### src/rtl/if_id_stage_if.sv
// -----------------------------------------------------------------------------
// if_id_stage_if
// Purpose : bundles the fetch-stage control inputs, the instruction-memory
//           read port and the IF/ID pipeline register outputs of if_id_stage.
// Signals : stall, flush, jump, jr, branch_taken   - hazard / redirect controls
//           jr_target[31:0], branch_offset[31:0]   - redirect operands
//           imem_data[31:0]                        - instruction read at pc
//           pc[31:0]                               - fetch address
//           id_instr[31:0], id_pc4[31:0], id_valid - IF/ID register
//           opc[5:0], func[5:0]                    - decode fields of id_instr
//           stall_cnt[15:0], flush_cnt[15:0]       - only with IF_ID_PERF_CNT_EN
// Modports: master - surrounding pipeline (drives controls, receives outputs)
//           slave  - the if_id_stage block itself
// Config  : IF_ID_PERF_CNT_EN adds the two performance counters.
// -----------------------------------------------------------------------------
interface if_id_stage_if;
   logic        stall;
   logic        flush;
   logic        jump;
   logic        jr;
   logic        branch_taken;
   logic [31:0] jr_target;
   logic [31:0] branch_offset;
   logic [31:0] imem_data;
   logic [31:0] pc;
   logic [31:0] id_instr;
   logic [31:0] id_pc4;
   logic [5:0]  opc;
   logic [5:0]  func;
   logic        id_valid;
`ifdef IF_ID_PERF_CNT_EN
   logic [15:0] stall_cnt;
   logic [15:0] flush_cnt;

   modport master (
      output stall, flush, jump, jr, branch_taken,
      output jr_target, branch_offset, imem_data,
      input  pc, id_instr, id_pc4, opc, func, id_valid,
      input  stall_cnt, flush_cnt
   );

   modport slave (
      input  stall, flush, jump, jr, branch_taken,
      input  jr_target, branch_offset, imem_data,
      output pc, id_instr, id_pc4, opc, func, id_valid,
      output stall_cnt, flush_cnt
   );
`else
   modport master (
      output stall, flush, jump, jr, branch_taken,
      output jr_target, branch_offset, imem_data,
      input  pc, id_instr, id_pc4, opc, func, id_valid
   );

   modport slave (
      input  stall, flush, jump, jr, branch_taken,
      input  jr_target, branch_offset, imem_data,
      output pc, id_instr, id_pc4, opc, func, id_valid
   );
`endif
endinterface

### src/rtl/if_id_stage.sv
// -----------------------------------------------------------------------------
// if_id_stage
// Purpose : program counter, next-PC selection and the IF/ID pipeline register
//           of a classic 5-stage MIPS-style pipeline.
// Ports   : clk  - rising-edge clock
//           rst  - asynchronous active-high reset
//           bus  - if_id_stage_if.slave (controls, imem read, IF/ID outputs)
// Config  : IF_ID_PERF_CNT_EN - when defined, adds saturating 16-bit stall_cnt
//           and flush_cnt counters on the interface; default build omits them.
// -----------------------------------------------------------------------------
module if_id_stage (
   input logic         clk,
   input logic         rst,
   if_id_stage_if.slave bus
);

   logic [31:0] pc_q, pc_d;
   logic [31:0] id_instr_q, id_instr_d;
   logic [31:0] id_pc4_q, id_pc4_d;
   logic        id_valid_q, id_valid_d;

   logic [31:0] pc_plus4_s;
   logic [31:0] jump_target_s;
   logic [31:0] branch_target_s;
   logic [31:0] next_pc_s;

   // Sequential address wraps naturally through 32-bit modular addition.
   assign pc_plus4_s      = pc_q + 32'd4;
   // Pseudo-direct target takes its upper nibble from the decode-stage PC+4.
   assign jump_target_s   = {id_pc4_q[31:28], id_instr_q[25:0], 2'b00};
   // Word offset converted to a byte offset; overflow wraps modulo 2^32.
   assign branch_target_s = id_pc4_q + (bus.branch_offset << 5'd2);

   // Next-PC priority mux: jr, then jump, then taken branch, then sequential.
   always_comb begin
      next_pc_s = pc_plus4_s;
      if (bus.jr) begin
         next_pc_s = bus.jr_target;
      end else if (bus.jump) begin
         next_pc_s = jump_target_s;
      end else if (bus.branch_taken) begin
         next_pc_s = branch_target_s;
      end else begin
         next_pc_s = pc_plus4_s;
      end
   end

   // Next-state for PC and IF/ID: stall holds everything, flush injects a NOP.
   always_comb begin
      pc_d       = pc_q;
      id_instr_d = id_instr_q;
      id_pc4_d   = id_pc4_q;
      id_valid_d = id_valid_q;
      if (!bus.stall) begin
         pc_d     = next_pc_s;
         id_pc4_d = pc_plus4_s;
         if (bus.flush) begin
            id_instr_d = 32'h0000_0000;
            id_valid_d = 1'b0;
         end else begin
            id_instr_d = bus.imem_data;
            id_valid_d = 1'b1;
         end
      end else begin
         pc_d       = pc_q;
         id_instr_d = id_instr_q;
         id_pc4_d   = id_pc4_q;
         id_valid_d = id_valid_q;
      end
   end

   // PC and IF/ID register state.
   always_ff @(posedge clk or posedge rst) begin
      if (rst) begin
         pc_q       <= 32'h0000_0000;
         id_instr_q <= 32'h0000_0000;
         id_pc4_q   <= 32'h0000_0000;
         id_valid_q <= 1'b0;
      end else begin
         pc_q       <= pc_d;
         id_instr_q <= id_instr_d;
         id_pc4_q   <= id_pc4_d;
         id_valid_q <= id_valid_d;
      end
   end

   assign bus.pc       = pc_q;
   assign bus.id_instr = id_instr_q;
   assign bus.id_pc4   = id_pc4_q;
   assign bus.id_valid = id_valid_q;
   // Decode fields are plain slices so the control unit sees them with no delay.
   assign bus.opc      = id_instr_q[31:26];
   assign bus.func     = id_instr_q[5:0];

`ifdef IF_ID_PERF_CNT_EN
   logic [15:0] stall_cnt_q, stall_cnt_d;
   logic [15:0] flush_cnt_q, flush_cnt_d;

   // Saturating counters: stalled edges, and unstalled edges that squash.
   always_comb begin
      stall_cnt_d = stall_cnt_q;
      flush_cnt_d = flush_cnt_q;
      if (bus.stall && (stall_cnt_q != 16'hFFFF)) begin
         stall_cnt_d = stall_cnt_q + 16'd1;
      end else begin
         stall_cnt_d = stall_cnt_q;
      end
      if (!bus.stall && bus.flush && (flush_cnt_q != 16'hFFFF)) begin
         flush_cnt_d = flush_cnt_q + 16'd1;
      end else begin
         flush_cnt_d = flush_cnt_q;
      end
   end

   // Counter registers.
   always_ff @(posedge clk or posedge rst) begin
      if (rst) begin
         stall_cnt_q <= 16'h0000;
         flush_cnt_q <= 16'h0000;
      end else begin
         stall_cnt_q <= stall_cnt_d;
         flush_cnt_q <= flush_cnt_d;
      end
   end

   assign bus.stall_cnt = stall_cnt_q;
   assign bus.flush_cnt = flush_cnt_q;
`endif

endmodule

### src/flat_wrapper.sv
// flat-port wrapper written by rule: the top's interface ports become plain ports
module if_id_stage_flat 
  (clk, rst, bus_stall, bus_flush, bus_jump, bus_jr, bus_branch_taken, bus_jr_target, bus_branch_offset, bus_imem_data, bus_pc, bus_id_instr, bus_id_pc4, bus_opc, bus_func, bus_id_valid);
  if_id_stage_if bus_i ();
  input logic clk;
  input logic rst;
  input wire logic [$bits(bus_i.stall)-1:0] bus_stall;
  input wire logic [$bits(bus_i.flush)-1:0] bus_flush;
  input wire logic [$bits(bus_i.jump)-1:0] bus_jump;
  input wire logic [$bits(bus_i.jr)-1:0] bus_jr;
  input wire logic [$bits(bus_i.branch_taken)-1:0] bus_branch_taken;
  input wire logic [$bits(bus_i.jr_target)-1:0] bus_jr_target;
  input wire logic [$bits(bus_i.branch_offset)-1:0] bus_branch_offset;
  input wire logic [$bits(bus_i.imem_data)-1:0] bus_imem_data;
  output wire logic [$bits(bus_i.pc)-1:0] bus_pc;
  output wire logic [$bits(bus_i.id_instr)-1:0] bus_id_instr;
  output wire logic [$bits(bus_i.id_pc4)-1:0] bus_id_pc4;
  output wire logic [$bits(bus_i.opc)-1:0] bus_opc;
  output wire logic [$bits(bus_i.func)-1:0] bus_func;
  output wire logic [$bits(bus_i.id_valid)-1:0] bus_id_valid;
  assign bus_i.stall = bus_stall;
  assign bus_i.flush = bus_flush;
  assign bus_i.jump = bus_jump;
  assign bus_i.jr = bus_jr;
  assign bus_i.branch_taken = bus_branch_taken;
  assign bus_i.jr_target = bus_jr_target;
  assign bus_i.branch_offset = bus_branch_offset;
  assign bus_i.imem_data = bus_imem_data;
  assign bus_pc = bus_i.pc;
  assign bus_id_instr = bus_i.id_instr;
  assign bus_id_pc4 = bus_i.id_pc4;
  assign bus_opc = bus_i.opc;
  assign bus_func = bus_i.func;
  assign bus_id_valid = bus_i.id_valid;
  if_id_stage u_core (.clk(clk), .rst(rst), .bus(bus_i));
endmodule
### config.mk
export PLATFORM = asap7
export DESIGN_NAME = if_id_stage_flat
export DESIGN_NICKNAME = d
export VERILOG_FILES = /design/src/rtl/if_id_stage_if.sv /design/src/rtl/if_id_stage.sv /design/src/flat_wrapper.sv
export SDC_FILE = /design/constraint.sdc
export NUM_CORES = 1
export LEC_CHECK = 0
export BUFFER_PORTS_ARGS = -buffer_cell BUFx2_ASAP7_75t_R
export CELL_PAD_IN_SITES_DETAIL_PLACEMENT = 0
export CELL_PAD_IN_SITES_GLOBAL_PLACEMENT = 1
export CORE_MARGIN = 2
export CORE_UTILIZATION = 47
export CORNER = TC
export CTS_CLUSTER_SIZE = 24
export DETAILED_ROUTE_END_ITERATION = 10
export PLACE_DENSITY_LB_ADDON = 0.1
export SLEW_MARGIN = 40
export SYNTH_ARGS = -nofsm -noshare
export SYNTH_HDL_FRONTEND = slang
export SYNTH_SLANG_ARGS = --single-unit
### constraint.sdc
# times in ps, capacitances in fF
create_clock -name clk -period 1125 [get_ports clk]
set_input_delay 281.25 -clock clk [delete_from_list [all_inputs] [get_ports clk]]
set_output_delay 281.25 -clock clk [all_outputs]
set_load 2 [all_outputs]
; After elaboration in Yosys (flattened, before gate mapping)
; Cells that the tools add are included.
[totals]
latchBits = 0
inputBits = 103
output_inout_bits = 109
ram_bits = 0
mem_bits_ro = 0
mem_count = 0
ff_bits = 97
[op_classes]
n_mux = 5
addsub = 2
eq_ne = 0
bitwise = 0
n_reduce_logical = 0
n_div = 0
shifts = 0
mul = 0
magnitude_cmp = 0
[op_table]
columns = cell, n
row1 = $mux 32, 4
row2 = $add 32x3->32 const B, 1
row3 = $add 32x32->32, 1
row4 = $mux 1, 1

; Logic depth before layout (Yosys ltp)
; Gate-level depths: netlist (run 1).
[depth]
word_depth = 4
mapped_depth = 12
ltp_nobuf = 12

; Least setup slack after synthesis (run 1)
; OpenSTA, ideal clock, no wires.
[synth_path]
path_type = input to register
startpoint = input port bus_branch_offset[0]
endpoint = register u_core.pc_q[12], in the netlist u_core.bus.pc[12]
path_slack_ps = 543.7
setup_ps = 19.6
cell_stages = 11
path_buffers = 0
t_arrival_ps = 561.7
required_time_ps = 1105.4
path_cell_list = AND2x2 > FAx1 > INVx1 > MAJx2 > MAJx2 > AO21x1 > AO22x1 > XOR2x2 > AO21x1 > AO21x1 > OA211x2
[synth_between]
elab_chain_len = 4
[synth_lines]
columns = element, line
row1 = "start, declared", flat_wrapper.sv:13  ; input wire logic [$bits(bus_i.branch_offset)-1:0] bus_branch_offset;
row2 = $add 32x32->32, if_id_stage.sv:32  ; assign branch_target_s = id_pc4_q + (bus.branch_offset << 5'd2);
row3 = $mux 32, if_id_stage.sv:41  ; end else if (bus.branch_taken) begin
row4 = $mux 32, if_id_stage.sv:39  ; end else if (bus.jump) begin
row5 = $mux 32, if_id_stage.sv:37  ; if (bus.jr) begin
row6 = "end signal, assigned", if_id_stage.sv:80  ; pc_q <= pc_d;
row7 = "end, declared", if_id_stage.sv:17  ; logic [31:0] pc_q, pc_d;
; Every way passes these cells.
; A chain may end at the register's enable or synchronous reset.

; Final worst setup path (run 1)
[layout_path]
startpoint = input port bus_branch_taken
endpoint = register u_core.pc_q[2], in the netlist u_core.bus.pc[2]
[layout_between]
elab_chain_len = 3
[layout_lines]
columns = element, line
row1 = "start, declared", flat_wrapper.sv:11  ; input wire logic [$bits(bus_i.branch_taken)-1:0] bus_branch_taken;
row2 = $mux 32, if_id_stage.sv:41
row3 = $mux 32, if_id_stage.sv:39
row4 = $mux 32, if_id_stage.sv:37
; Every way passes these cells.

==> results of run 1 <==
==> cell usage after synthesis (all sizes together) <==
library cell / instances / area [sq um]
INV: 114 / 4.986
DFFASRHQN: 97 / 36.77
AO21: 92 / 8.048
AND2: 76 / 6.648
XNOR2: 62 / 9.958
BUF: 51 / 3.732
AO22: 49 / 6.444
OA21: 38 / 3.878
OA211: 34 / 3.966
NOR2: 33 / 2.887
OR3: 30 / 2.624
NAND2: 26 / 2.274
OR2: 24 / 2.100
AO221: 16 / 2.333
AND3: 14 / 1.225
OAI21: 13 / 1.516
MAJ: 12 / 1.575
XOR2: 12 / 1.925
AOI21: 10 / 1.166
AND4: 9 / 0.9185
OR4: 8 / 0.8165
AO32: 7 / 0.8165
AOI211: 6 / 1.050
AO211: 5 / 1.166
AO31: 3 / 0.6998
OR5: 3 / 0.3499
AOI221: 2 / 0.4082
AOI22: 2 / 0.2916
NAND3: 2 / 0.3208
OA22: 2 / 0.2916
OA31: 2 / 0.4374
OAI22: 2 / 0.2916
AND5: 1 / 0.1166
AO222: 1 / 0.1750
FA: 1 / 0.2041
OA222: 1 / 0.1750
TIEHI: 1 / 0.04374
==> per-stage QoR <==
step	instance area, sq um	power, mW
detailed placement	131.8	0.2877
finish	134.7	0.3454
floorplan	116.8	0.2471
global placement	131.8	0.2875
global route	134.7	0.3589
CTS	133.5	0.3454
==> state kept, by name, indices dropped and copies added (netlist names) <==
register / flops
u_core.bus.id_valid: 1
u_core.bus.id_pc4: 32
u_core.bus.id_instr: 32
u_core.bus.pc: 32
==> power by group <==
part | leakage (nW) | internal [mW] | total (mW) | switching (mW)
clock | 2.01 | 0.0215 | 0.0588 | 0.0373
sequential | 16.3 | 0.0944 | 0.105 | 0.0108
combinational | 73.8 | 0.0899 | 0.181 | 0.0913
total | 92.1 | 0.206 | 0.345 | 0.139
==> metal layers <==
layer	global-route usage (%)	up-vias	routed length [microns]
M1	-	3415	-
M4	4.971	114	432
M3	16.76	625	1320
M7	0	-	0
M5	3.192	0	146
M2	22.41	5067	1240
M6	0	0	0
==> cells by family (layout without fill, tap and decap cells) <==
| logic type | Yosys count | count (layout) | synth area share, % |
|---|---|---|---|
| DFF | 97 | 97 | 32.65 |
| adders and majority gates | 13 | 13 | 1.579 |
| and+or+nand+nor | 226 | 226 | 18.01 |
| AOI/OAI and AO/OA | 285 | 285 | 29.44 |
| xor gates and xnor gates | 74 | 74 | 10.55 |
| buffers and inverters | 165 | 347 | 7.741 |
| other | 1 | 97 | 0.03883 |
==> layout make-up <==
cell class / instances / share of cell area [%]
multi-input cells: 598 / 49.81
flip-flops and latches: 97 / 27.29
repair buffers: 217 / 12.36
inverters: 114 / 3.734
tie cells: 97 / 3.149
well taps: 112 / 2.424
clock buffers: 11 / 0.8874
clock inverters: 5 / 0.3463
==> worst max-delay path by stage <==
stage                                          endpoint                 start  cells after the start  slack (ps)
after floorplan           u_core.bus.pc[12]$_DFFE_PP0N_  bus_branch_offset[0]                     11         544
after global placement     u_core.bus.pc[2]$_DFFE_PP0N_      bus_branch_taken                      7         479
after detailed placement   u_core.bus.pc[2]$_DFFE_PP0N_      bus_branch_taken                      7         478
after CTS                  u_core.bus.pc[2]$_DFFE_PP0N_      bus_branch_taken                      7         552
after global routing       u_core.bus.pc[2]$_DFFE_PP0N_      bus_branch_taken                      7         546
final                      u_core.bus.pc[2]$_DFFE_PP0N_      bus_branch_taken                      7         550
==> results by group, run 1 <==
Timing
  – Unrepaired setup endpoints after global routing: false
  – Number of hold-slack violations in the final timing report: 0
  – Worst hold slack: 56.86 ps
  – Setup total negative slack: 0 ps
  – Fraction of the cycle the final worst path needs: 51.13%
  – Final Max Slew Viols: 0
  – Setup-failing EPs final: 0
  – Setup skew after layout: 5.417 ps
  – Final WS setup: 549.8 ps
  – Tmin final: 575.2 ps
  – Fmax: 1.739 GHz
  – Slew @ Worst Pin: 180.0 ps
  – Worst relative slew slack: 43.74%

Clocking
  – CTS H-tree lvls: 3
  – Inserted Clock Buffers: 9
  – Resize count post-CTS: 0
  – CTS Hold Bufs: 0
  – Buffer cell driving the clock tree root: BUFx4_ASAP7_75t_R
  – Insertion delay of the later-clocked pin in the worst-skew pair: 68 ps
  – Count of buffers added by post-CTS timing repair for setup: 0
  – CTS tree: built
  – Clock Sinks: 97
  – Maximum number of buffers from clock root to sink: 2
  – Register clock-pin slew on the reported worst setup and hold paths: 29 ps

Critical path
  – Reg-to-Reg End: u_core.bus.pc[31]$_DFFE_PP0N_
  – Maximum fanout encountered on the critical timing path: 38
  – Data required time at the worst endpoint: 1175 ps
  – Buffering stage count on the worst path with inverters included: 2
  – WP data arrival: 626 ps
  – Family of cells with the greatest summed delay on the critical path: buffers and inverters
  – Worst reg2reg setup slack: 660 ps
  – Reg2Reg Launch Point: u_core.bus.pc[2]$_DFFE_PP0N_
  – Crit end category: register
  – Largest stage delay, worst path: 104 ps
  – Category of the most critical setup path: in2reg
  – Cell seen most often among critical-path stages: AO21x1_ASAP7_75t_R
  – Worst-path cell with the longest stage delay: INVx1_ASAP7_75t_R
  – Cell-by-cell listing of the critical path: BUFx2 > INVx1 > OR3x1 > OA211x2 > AOI211x1 > AO21x1 > AO21x1
  – Worst Reg-to-Reg Cells: 9
  – Startpoint types: primary input

Route
  – Routed WL: 3139 microns
  – Per-cell routed wire length: 2.509 microns
  – Number of remaining DRC errors: 0
  – Router iterations before antenna repair: 4
  – Starting DRC count in detailed routing: 304
  – Count of antenna-violating nets left after detailed routing: 0
  – Via density per instance: 7.371
  – Vias: 9,221

Layout
  – Count of filler cells inserted in the layout: 1,416
  – Nets: 1,238
  – Storage element area: 36.77 sq um
  – Commonest non-fill, non-tap cell in the layout: BUFx2_ASAP7_75t_R
  – Fraction of layout cells with a size suffix above 1: 44.51%
  – Multi-input gate area: 67.10 sq um
  – Final core area utilization: 57.89%
  – Area growth from synthesis to layout: 19.61%
  – Highest-count cells in the layout ignoring fill and taps: 209 x BUFx2_ASAP7_75t_R, 112 x INVx1_ASAP7_75t_R, 97 x DFFASRHQNx1_ASAP7_75t_R, 97 x TIEHIx1_ASAP7_75t_R, 92 x AO21x1_ASAP7_75t_R
  – Final cell count without fillers: 1,251
  – Number of inserted diodes: 0

Synthesis
  – Average cell area after synthesis: 0.1308 sq um
  – Post-synth cell types: 40
  – Cell count after synthesis: 861
  – Post-Syn Area: 112.6 sq um
  – Part of the Yosys area used for sequential elements: 32.65%
  – Number of warning messages in the yosys log: 1
  – Yosys reg bits: 97

Global route
  – Maximum number of pins on one net before global-route repair: 67
  – Via count of the first global-routing pass: 7,974
  – Global routing usage summed across all routing layers: 9.574%
  – Aggregate global routing overflow: 0
  – First-pass GRT wire length: 4616 microns

Hold path
  – Origin of the worst min-delay path: u_core.bus.pc[1]$_DFFE_PP0P_
  – Destination of the worst hold path: u_core.bus.pc[1]$_DFFE_PP0P_
  – Number of stages on the worst hold path: 1
  – Hold Crit Class: reg2reg

Placement
  – Weighted congestion at the end of routability-driven global placement: 0.5569
  – Post-Place Setup Slack: 478.2 ps
  – Dpl cells: 1,229
  – HPWL after DPL: 2505 microns
  – Port buffer count: 209

Power and ir drop
  – Areal power density over the cells: 2564 nW/um^2
  – Leakage power total: 92.13 nW
  – Peak supply drop: 1058 uV

Floorplanning
  – Std-Cell Core Area: 232.7 sq um
  – Floorplan die area: 379.5 sq um
  – DIE WIDTH: 19.48 microns
  – I/O pin count: 212
  – Initial cell density of the core: 48.40%
  – FP Rows: 56
  – Vert. Die Dim: 19.48 microns

Job
  – Max-capacitance violation count: 0

Run status
  – Outcome: finished clean
No activity file was read; power rests on OpenSTA's default activity.
==> inputs of run 2 (changes only) <==
--- a/config.mk
+++ b/config.mk
@@ -9,7 +9,7 @@
 export CELL_PAD_IN_SITES_DETAIL_PLACEMENT = 0
 export CELL_PAD_IN_SITES_GLOBAL_PLACEMENT = 1
 export CORE_MARGIN = 2
-export CORE_UTILIZATION = 47
+export CORE_UTILIZATION = 43
 export CORNER = TC
 export CTS_CLUSTER_SIZE = 24
 export DETAILED_ROUTE_END_ITERATION = 10
==> constraint.sdc (replaced) <==
# times in ps, capacitances in fF
create_clock -name clk -period 541 [get_ports clk]
set_input_delay 135.25 -clock clk [delete_from_list [all_inputs] [get_ports clk]]
set_output_delay 135.25 -clock clk [all_outputs]
set_load 2 [all_outputs]
==> run 2 against run 1 <==
Cell count grew 0.80%. Via count rose by 0.21%. Hold slack better by 1.1 ps. Global-route usage decreased by 0.41 points. Die area increased by 7.4%. Sequential share of layout area shrank 0.16 points. Power rose by 110%. Combinational power rose by 110%. Clock-buffer cell count fell by 2. Clock power is 110% higher. Register-to-register slack got worse by 590 ps. Critical path type is now reg2reg.
==> results by group, run 2 (synthesized netlist as in run 1, its figures left out) <==
Layout
  – Count of filler cells inserted in the layout: 1,558 (+10%)
  – Final cell count without fillers: 1,261 (+0.80%)
  – Storage element area: 36.77 sq um (unchanged)
  – Fraction of layout cells with a size suffix above 1: 44.71% (+0.19 points)
  – Nets: 1,242 (+0.32%)
  – Number of inserted diodes: 0 (unchanged)
  – Highest-count cells in the layout ignoring fill and taps: 208 x BUFx2_ASAP7_75t_R, 112 x INVx1_ASAP7_75t_R, 97 x DFFASRHQNx1_ASAP7_75t_R, 97 x TIEHIx1_ASAP7_75t_R, 92 x AO21x1_ASAP7_75t_R
  – Multi-input gate area: 67.10 sq um (unchanged)
  – Area growth from synthesis to layout: 20.31%
  – Commonest non-fill, non-tap cell in the layout: BUFx2_ASAP7_75t_R

Global route
  – Global routing usage summed across all routing layers: 9.165% (-0.41 points)
  – Maximum number of pins on one net before global-route repair: 58 (-13%)
  – Via count of the first global-routing pass: 8,092 (+1.5%)
  – Aggregate global routing overflow: 0 (unchanged)
  – First-pass GRT wire length: 4724 microns (+2.3%)

Timing
  – Fmax: 2.122 GHz
  – Setup total negative slack: 0 ps (unchanged)
  – Worst relative slew slack: 47.08% (+3.3 points)
  – Slew @ Worst Pin: 169.3 ps (-10.69 ps)
  – Number of hold-slack violations in the final timing report: 0 (unchanged)
  – Setup skew after layout: 7.031 ps (+1.614 ps)
  – Fraction of the cycle the final worst path needs: 87.12%
  – Tmin final: 471.3 ps
  – Setup-failing EPs final: 0 (unchanged)
  – Unrepaired setup endpoints after global routing: false
  – Final Max Slew Viols: 0 (unchanged)
  – Final WS setup: 69.68 ps (-480.1 ps)

Clocking
  – CTS Hold Bufs: 0 (unchanged)
  – Insertion delay of the later-clocked pin in the worst-skew pair: 70 ps (+3 ps)
  – CTS H-tree lvls: 3 (unchanged)
  – Inserted Clock Buffers: 9 (unchanged)
  – Clock Sinks: 97 (unchanged)
  – Buffer cell driving the clock tree root: BUFx4_ASAP7_75t_R
  – Maximum number of buffers from clock root to sink: 2 (unchanged)
  – Resize count post-CTS: 0 (unchanged)
  – Count of buffers added by post-CTS timing repair for setup: 0 (unchanged)
  – CTS tree: built
  – Register clock-pin slew on the reported worst setup and hold paths: 34 ps (+5 ps)

Critical path
  – Family of cells with the greatest summed delay on the critical path: simple AND/OR/NAND/NOR gates
  – Maximum fanout encountered on the critical timing path: 8 (-79%)
  – WP data arrival: 534 ps (-92 ps)
  – Cell-by-cell listing of the critical path: OR5x1 > OR4x1 > OR3x1 > OR4x1 > NOR2x1 > XNOR2x2 > OA21x2 > OR3x1 > AO32x1
  – Worst-path cell with the longest stage delay: DFFASRHQNx1_ASAP7_75t_R
  – Largest stage delay, worst path: 81 ps (-23 ps)
  – Crit end category: register
  – Startpoint types: register
  – Data required time at the worst endpoint: 604 ps (-572 ps)
  – Buffering stage count on the worst path with inverters included: 0 (-2)
  – Category of the most critical setup path: reg2reg

Route
  – Starting DRC count in detailed routing: 185 (-39%)
  – Number of remaining DRC errors: 0 (unchanged)
  – Vias: 9,240 (+0.21%)
  – Routed WL: 3212 microns (+2.3%)
  – Routed length on M3: 1362 microns (+3.2%)
  – Router iterations before antenna repair: 4 (unchanged)
  – Routed M2 length: 1302 microns (+5.0%)
  – Per-cell routed wire length: 2.547 microns (+1.5%)
  – Via density per instance: 7.328 (-0.59%)
  – M4 Wirelength: 419 microns (-3.0%)
  – Count of antenna-violating nets left after detailed routing: 0 (unchanged)

Floorplanning
  – I/O pin count: 212 (unchanged)
  – Initial cell density of the core: 43.94% (-4.5 points)
  – FP Rows: 59 (+5.4%)
  – Vert. Die Dim: 20.18 microns (+3.6%)
  – Std-Cell Core Area: 256.3 sq um (+10%)
  – DIE WIDTH: 20.18 microns (+3.6%)
  – Floorplan die area: 407.4 sq um (+7.4%)

Power and ir drop
  – Overall power after layout: 0.7210 mW (+110%)
  – Peak supply drop: 1568 uV (+48%)
  – Leakage power total: 92.27 nW (+0.15%)
  – Areal power density over the cells: 5321 nW/um^2 (+110%)

Placement
  – Weighted congestion at the end of routability-driven global placement: 0.5632 (+1.1%)
  – Port buffer count: 209 (unchanged)
  – Dpl cells: 1,245 (+1.3%)
  – HPWL after DPL: 2634 microns (+5.1%)
  – Post-Place Setup Slack: 58.28 ps (-419.9 ps)

Run status
  – Outcome: finished clean

Hold path
  – Hold Crit Class: reg2reg

Job
  – Max-capacitance violation count: 0 (unchanged)
==> run 2: path summary, 6_finish.rpt <==
check                                                  start  cells past startpoint  slack (ps)                                  end
max in group asynchronous                                rst                      4         365      u_core.bus.id_valid$_DFFE_PP0N_
worst max-delay path            u_core.bus.pc[2]$_DFFE_PP0N_                      9          70        u_core.bus.pc[31]$_DFFE_PP0N_
worst max register to register  u_core.bus.pc[2]$_DFFE_PP0N_                      9          70        u_core.bus.pc[31]$_DFFE_PP0N_
worst min register to register  u_core.bus.pc[1]$_DFFE_PP0P_                      1          58         u_core.bus.pc[1]$_DFFE_PP0P_
min in group asynchronous                                rst                      2          71  u_core.bus.id_instr[30]$_DFFE_PP0N_
worst min-delay path            u_core.bus.pc[1]$_DFFE_PP0P_                      1          58         u_core.bus.pc[1]$_DFFE_PP0P_
==> run 2: per-layer routing <==
metal | GRT usage [%] | part of all wire, %
M2 | 21.93 | 41
M4 | 4.560 | 13
M3 | 16.24 | 42
M6 | 0 | 0
M5 | 2.501 | 4.0
M7 | 0 | 0
==> run 2: per-stage QoR <==
stage	hold slack, ps	cell area (sq um)	util, %
finish	57.96	135.5	52.86
floorplan	56.03	116.8	-
detailed placement	58.15	133.4	52.04
global route	60.05	135.5	52.86
CTS	57.35	135.5	52.86
global placement	58.87	132.8	51.79
==> run 2: worst reg2reg max path, stage delays in order (launching register included) <==
cell                     delay, ps
DFFASRHQNx1_ASAP7_75t_R         81
OR5x1_ASAP7_75t_R               64
OR4x1_ASAP7_75t_R               70
OR3x1_ASAP7_75t_R               56
OR4x1_ASAP7_75t_R               55
NOR2x1_ASAP7_75t_R              18
XNOR2x2_ASAP7_75t_R             39
OA21x2_ASAP7_75t_R              24
OR3x1_ASAP7_75t_R               29
AO32x1_ASAP7_75t_R              29
==> run 2: area by class of cell <==
class	count	share of cell area (%)
Timing Repair Buffer	221	12.42
Tie cell	97	3.131
Clock buffer	9	0.6779
Inverter	114	3.712
Multi-Input combinational cell	598	49.52
Tap cell	118	2.539
Clock inverter	7	0.8715
Sequential cell	97	27.14
==> run 2: where the power goes <==
part / switching (mW) / internal (mW)
combinational: 0.191 / 0.187
clock: 0.0849 / 0.0393
sequential: 0.0228 / 0.196
==> inputs of run 3 (changes only) <==
--- a/config.mk
+++ b/config.mk
@@ -5,7 +5,7 @@
 export SDC_FILE = /design/constraint.sdc
 export NUM_CORES = 1
 export LEC_CHECK = 0
-export BUFFER_PORTS_ARGS = -buffer_cell BUFx2_ASAP7_75t_R
+export BUFFER_PORTS_ARGS = -buffer_cell BUFx3_ASAP7_75t_R
 export CELL_PAD_IN_SITES_DETAIL_PLACEMENT = 0
 export CELL_PAD_IN_SITES_GLOBAL_PLACEMENT = 1
 export CORE_MARGIN = 2
@@ -13,6 +13,7 @@
 export CORNER = TC
 export CTS_CLUSTER_SIZE = 24
 export DETAILED_ROUTE_END_ITERATION = 10
+export MAX_ROUTING_LAYER = M5
 export PLACE_DENSITY_LB_ADDON = 0.1
 export SLEW_MARGIN = 40
 export SYNTH_ARGS = -nofsm -noshare
==> run 3 against run 2 <==
Clock skew is 1.2 ps lower. Register-to-register slack improved by 3 ps. Largest cell class unchanged. Clock-buffer cell count is 3 higher. Die area is the same. Sequential cell count is the same.
==> results by group, run 3 (synthesized netlist as in run 1, its figures left out) <==
Critical path
  – Maximum fanout encountered on the critical timing path: 8 (unchanged)
  – Family of cells with the greatest summed delay on the critical path: simple AND/OR/NAND/NOR gates
  – Worst-path cell with the longest stage delay: DFFASRHQNx1_ASAP7_75t_R
  – Buffering stage count on the worst path with inverters included: 0 (unchanged)
  – Largest stage delay, worst path: 80 ps (about the same)
  – Category of the most critical setup path: reg2reg
  – Startpoint types: register
  – Crit end category: register
  – WP data arrival: 531 ps (-3 ps)
  – Cell-by-cell listing of the critical path: OR5x1 > OR4x1 > OR3x1 > OR4x1 > NOR2x1 > XNOR2x2 > OA21x2 > OR3x1 > AO32x1
  – Data required time at the worst endpoint: 603 ps (about the same)

Clocking
  – Inserted Clock Buffers: 9 (unchanged)
  – CTS H-tree lvls: 3 (unchanged)
  – Register clock-pin slew on the reported worst setup and hold paths: 30 ps (-3 ps)
  – Insertion delay of the later-clocked pin in the worst-skew pair: 68 ps (-2 ps)
  – Buffer cell driving the clock tree root: BUFx4_ASAP7_75t_R
  – Clock Sinks: 97 (unchanged)
  – CTS tree: built
  – Maximum number of buffers from clock root to sink: 2 (unchanged)
  – CTS Hold Bufs: 0 (unchanged)
  – Count of buffers added by post-CTS timing repair for setup: 0 (unchanged)
  – Resize count post-CTS: 0 (unchanged)

Power and ir drop
  – Peak supply drop: 1842 uV (+17%)
  – Areal power density over the cells: 5408 nW/um^2 (+1.6%)
  – Leakage power total: 100.0 nW (+8.4%)

Global route
  – First-pass GRT wire length: 4637 microns (-1.8%)
  – Via count of the first global-routing pass: 8,052 (-0.49%)
  – Global routing usage summed across all routing layers: 11.87% (+2.7 points)
  – Maximum number of pins on one net before global-route repair: 91 (+57%)
  – Aggregate global routing overflow: 0 (unchanged)

Hold path
  – Hold Crit Class: reg2reg

Timing
  – Setup skew after layout: 5.871 ps (-1.160 ps)
  – Tmin final: 468.7 ps (-2.642 ps)
  – Fraction of the cycle the final worst path needs: 86.63% (-0.49 points)
  – Number of hold-slack violations in the final timing report: 0 (unchanged)
  – Setup-failing EPs final: 0 (unchanged)
  – Unrepaired setup endpoints after global routing: false
  – Worst relative slew slack: 44.53% (-2.6 points)
  – Fmax: 2.134 GHz (+0.56%)
  – Worst hold slack: 57.61 ps (-0.3417 ps)
  – Final Max Slew Viols: 0 (unchanged)
  – Slew @ Worst Pin: 177.5 ps (+8.172 ps)
  – Setup total negative slack: 0 ps (unchanged)

Route
  – Via density per instance: 7.372 (+0.61%)
  – Starting DRC count in detailed routing: 210 (+14%)
  – Router iterations before antenna repair: 4 (unchanged)
  – Number of remaining DRC errors: 0 (unchanged)
  – Routed WL: 3237 microns (+0.78%)
  – Vias: 9,267 (+0.29%)
  – Per-cell routed wire length: 2.575 microns (+1.1%)
  – Count of antenna-violating nets left after detailed routing: 0 (unchanged)

Floorplanning
  – Std-Cell Core Area: 256.3 sq um (unchanged)
  – Initial cell density of the core: 43.94% (unchanged)
  – DIE WIDTH: 20.18 microns (unchanged)
  – Floorplan die area: 407.4 sq um (unchanged)
  – FP Rows: 59 (unchanged)
  – Vert. Die Dim: 20.18 microns (unchanged)
  – I/O pin count: 212 (unchanged)

Job
  – Max-capacitance violation count: 0 (unchanged)

Layout
  – Number of inserted diodes: 0 (unchanged)
  – Area growth from synthesis to layout: 22.56%
  – Commonest non-fill, non-tap cell in the layout: BUFx3_ASAP7_75t_R
  – Nets: 1,238 (-0.32%)
  – Highest-count cells in the layout ignoring fill and taps: 212 x BUFx3_ASAP7_75t_R, 112 x INVx1_ASAP7_75t_R, 97 x DFFASRHQNx1_ASAP7_75t_R, 97 x TIEHIx1_ASAP7_75t_R, 92 x AO21x1_ASAP7_75t_R
  – Fraction of layout cells with a size suffix above 1: 44.51% (-0.19 points)

Run status
  – Outcome: finished clean

Placement
  – HPWL after DPL: 2624 microns (-0.39%)
  – Port buffer count: 209 (unchanged)
  – Weighted congestion at the end of routability-driven global placement: 0.6330 (+12%)
run 3: stage by stage:
stage          instances  worst slack [ps]  total power [mW]  instance area (sq um)  utilization (%)
2_1_floorplan        957             105.7            0.5137                  116.8                -
3_3_place_gp        1239             63.26            0.6164                  135.6            52.88
5_1_grt             1257             64.45            0.7725                  138.0            53.85
3_5_place_dp        1241             64.76            0.6178                  136.1            53.11
4_1_cts             1257             75.98            0.7496                  138.0            53.85
6_report            1257             72.32            0.7466                  138.0            53.85
run 3: routing by layer:
layer	up-vias	wire length [microns]	track usage, %
M7	-	0	-
M6	0	0	-
M5	0	168	3.280
M4	118	469	5.280
M3	613	1335	15.52
M2	5120	1264	21.17
M1	3416	-	-
run 3: where the power goes:
group          internal (mW)  switching [mW]
Sequential             0.196          0.0228
Combinational          0.202           0.192
Clock                 0.0561          0.0771
Total                  0.454           0.292
run 3: final timing paths:
kind | from | end | slack, ps | cells past startpoint
max | u_core.bus.pc[2]$_DFFE_PP0N_ | u_core.bus.pc[31]$_DFFE_PP0N_ | 72 | 9
min | u_core.bus.pc[1]$_DFFE_PP0P_ | u_core.bus.pc[1]$_DFFE_PP0P_ | 58 | 1
max reg2reg | u_core.bus.pc[2]$_DFFE_PP0N_ | u_core.bus.pc[31]$_DFFE_PP0N_ | 72 | 9
max in group asynchronous | rst | u_core.bus.id_pc4[12]$_DFFE_PP0N_ | 328 | 5
min in group asynchronous | rst | u_core.bus.id_valid$_DFFE_PP0N_ | 75 | 2
min reg2reg | u_core.bus.pc[1]$_DFFE_PP0P_ | u_core.bus.pc[1]$_DFFE_PP0P_ | 58 | 1
run 3: cell type report:
| cell class | count | area [sq um] |
|---|---|---|
| inverter | 114 | 5.030 |
| clock buffer | 12 | 1.502 |
| fill | 1489 | 118.3 |
| sequential | 97 | 36.77 |
| multi-input combinational | 598 | 67.10 |
| timing repair buffer | 217 | 19.57 |
| tap | 118 | 3.441 |
| clock inverter | 4 | 0.3937 |
| tie | 97 | 4.243 |
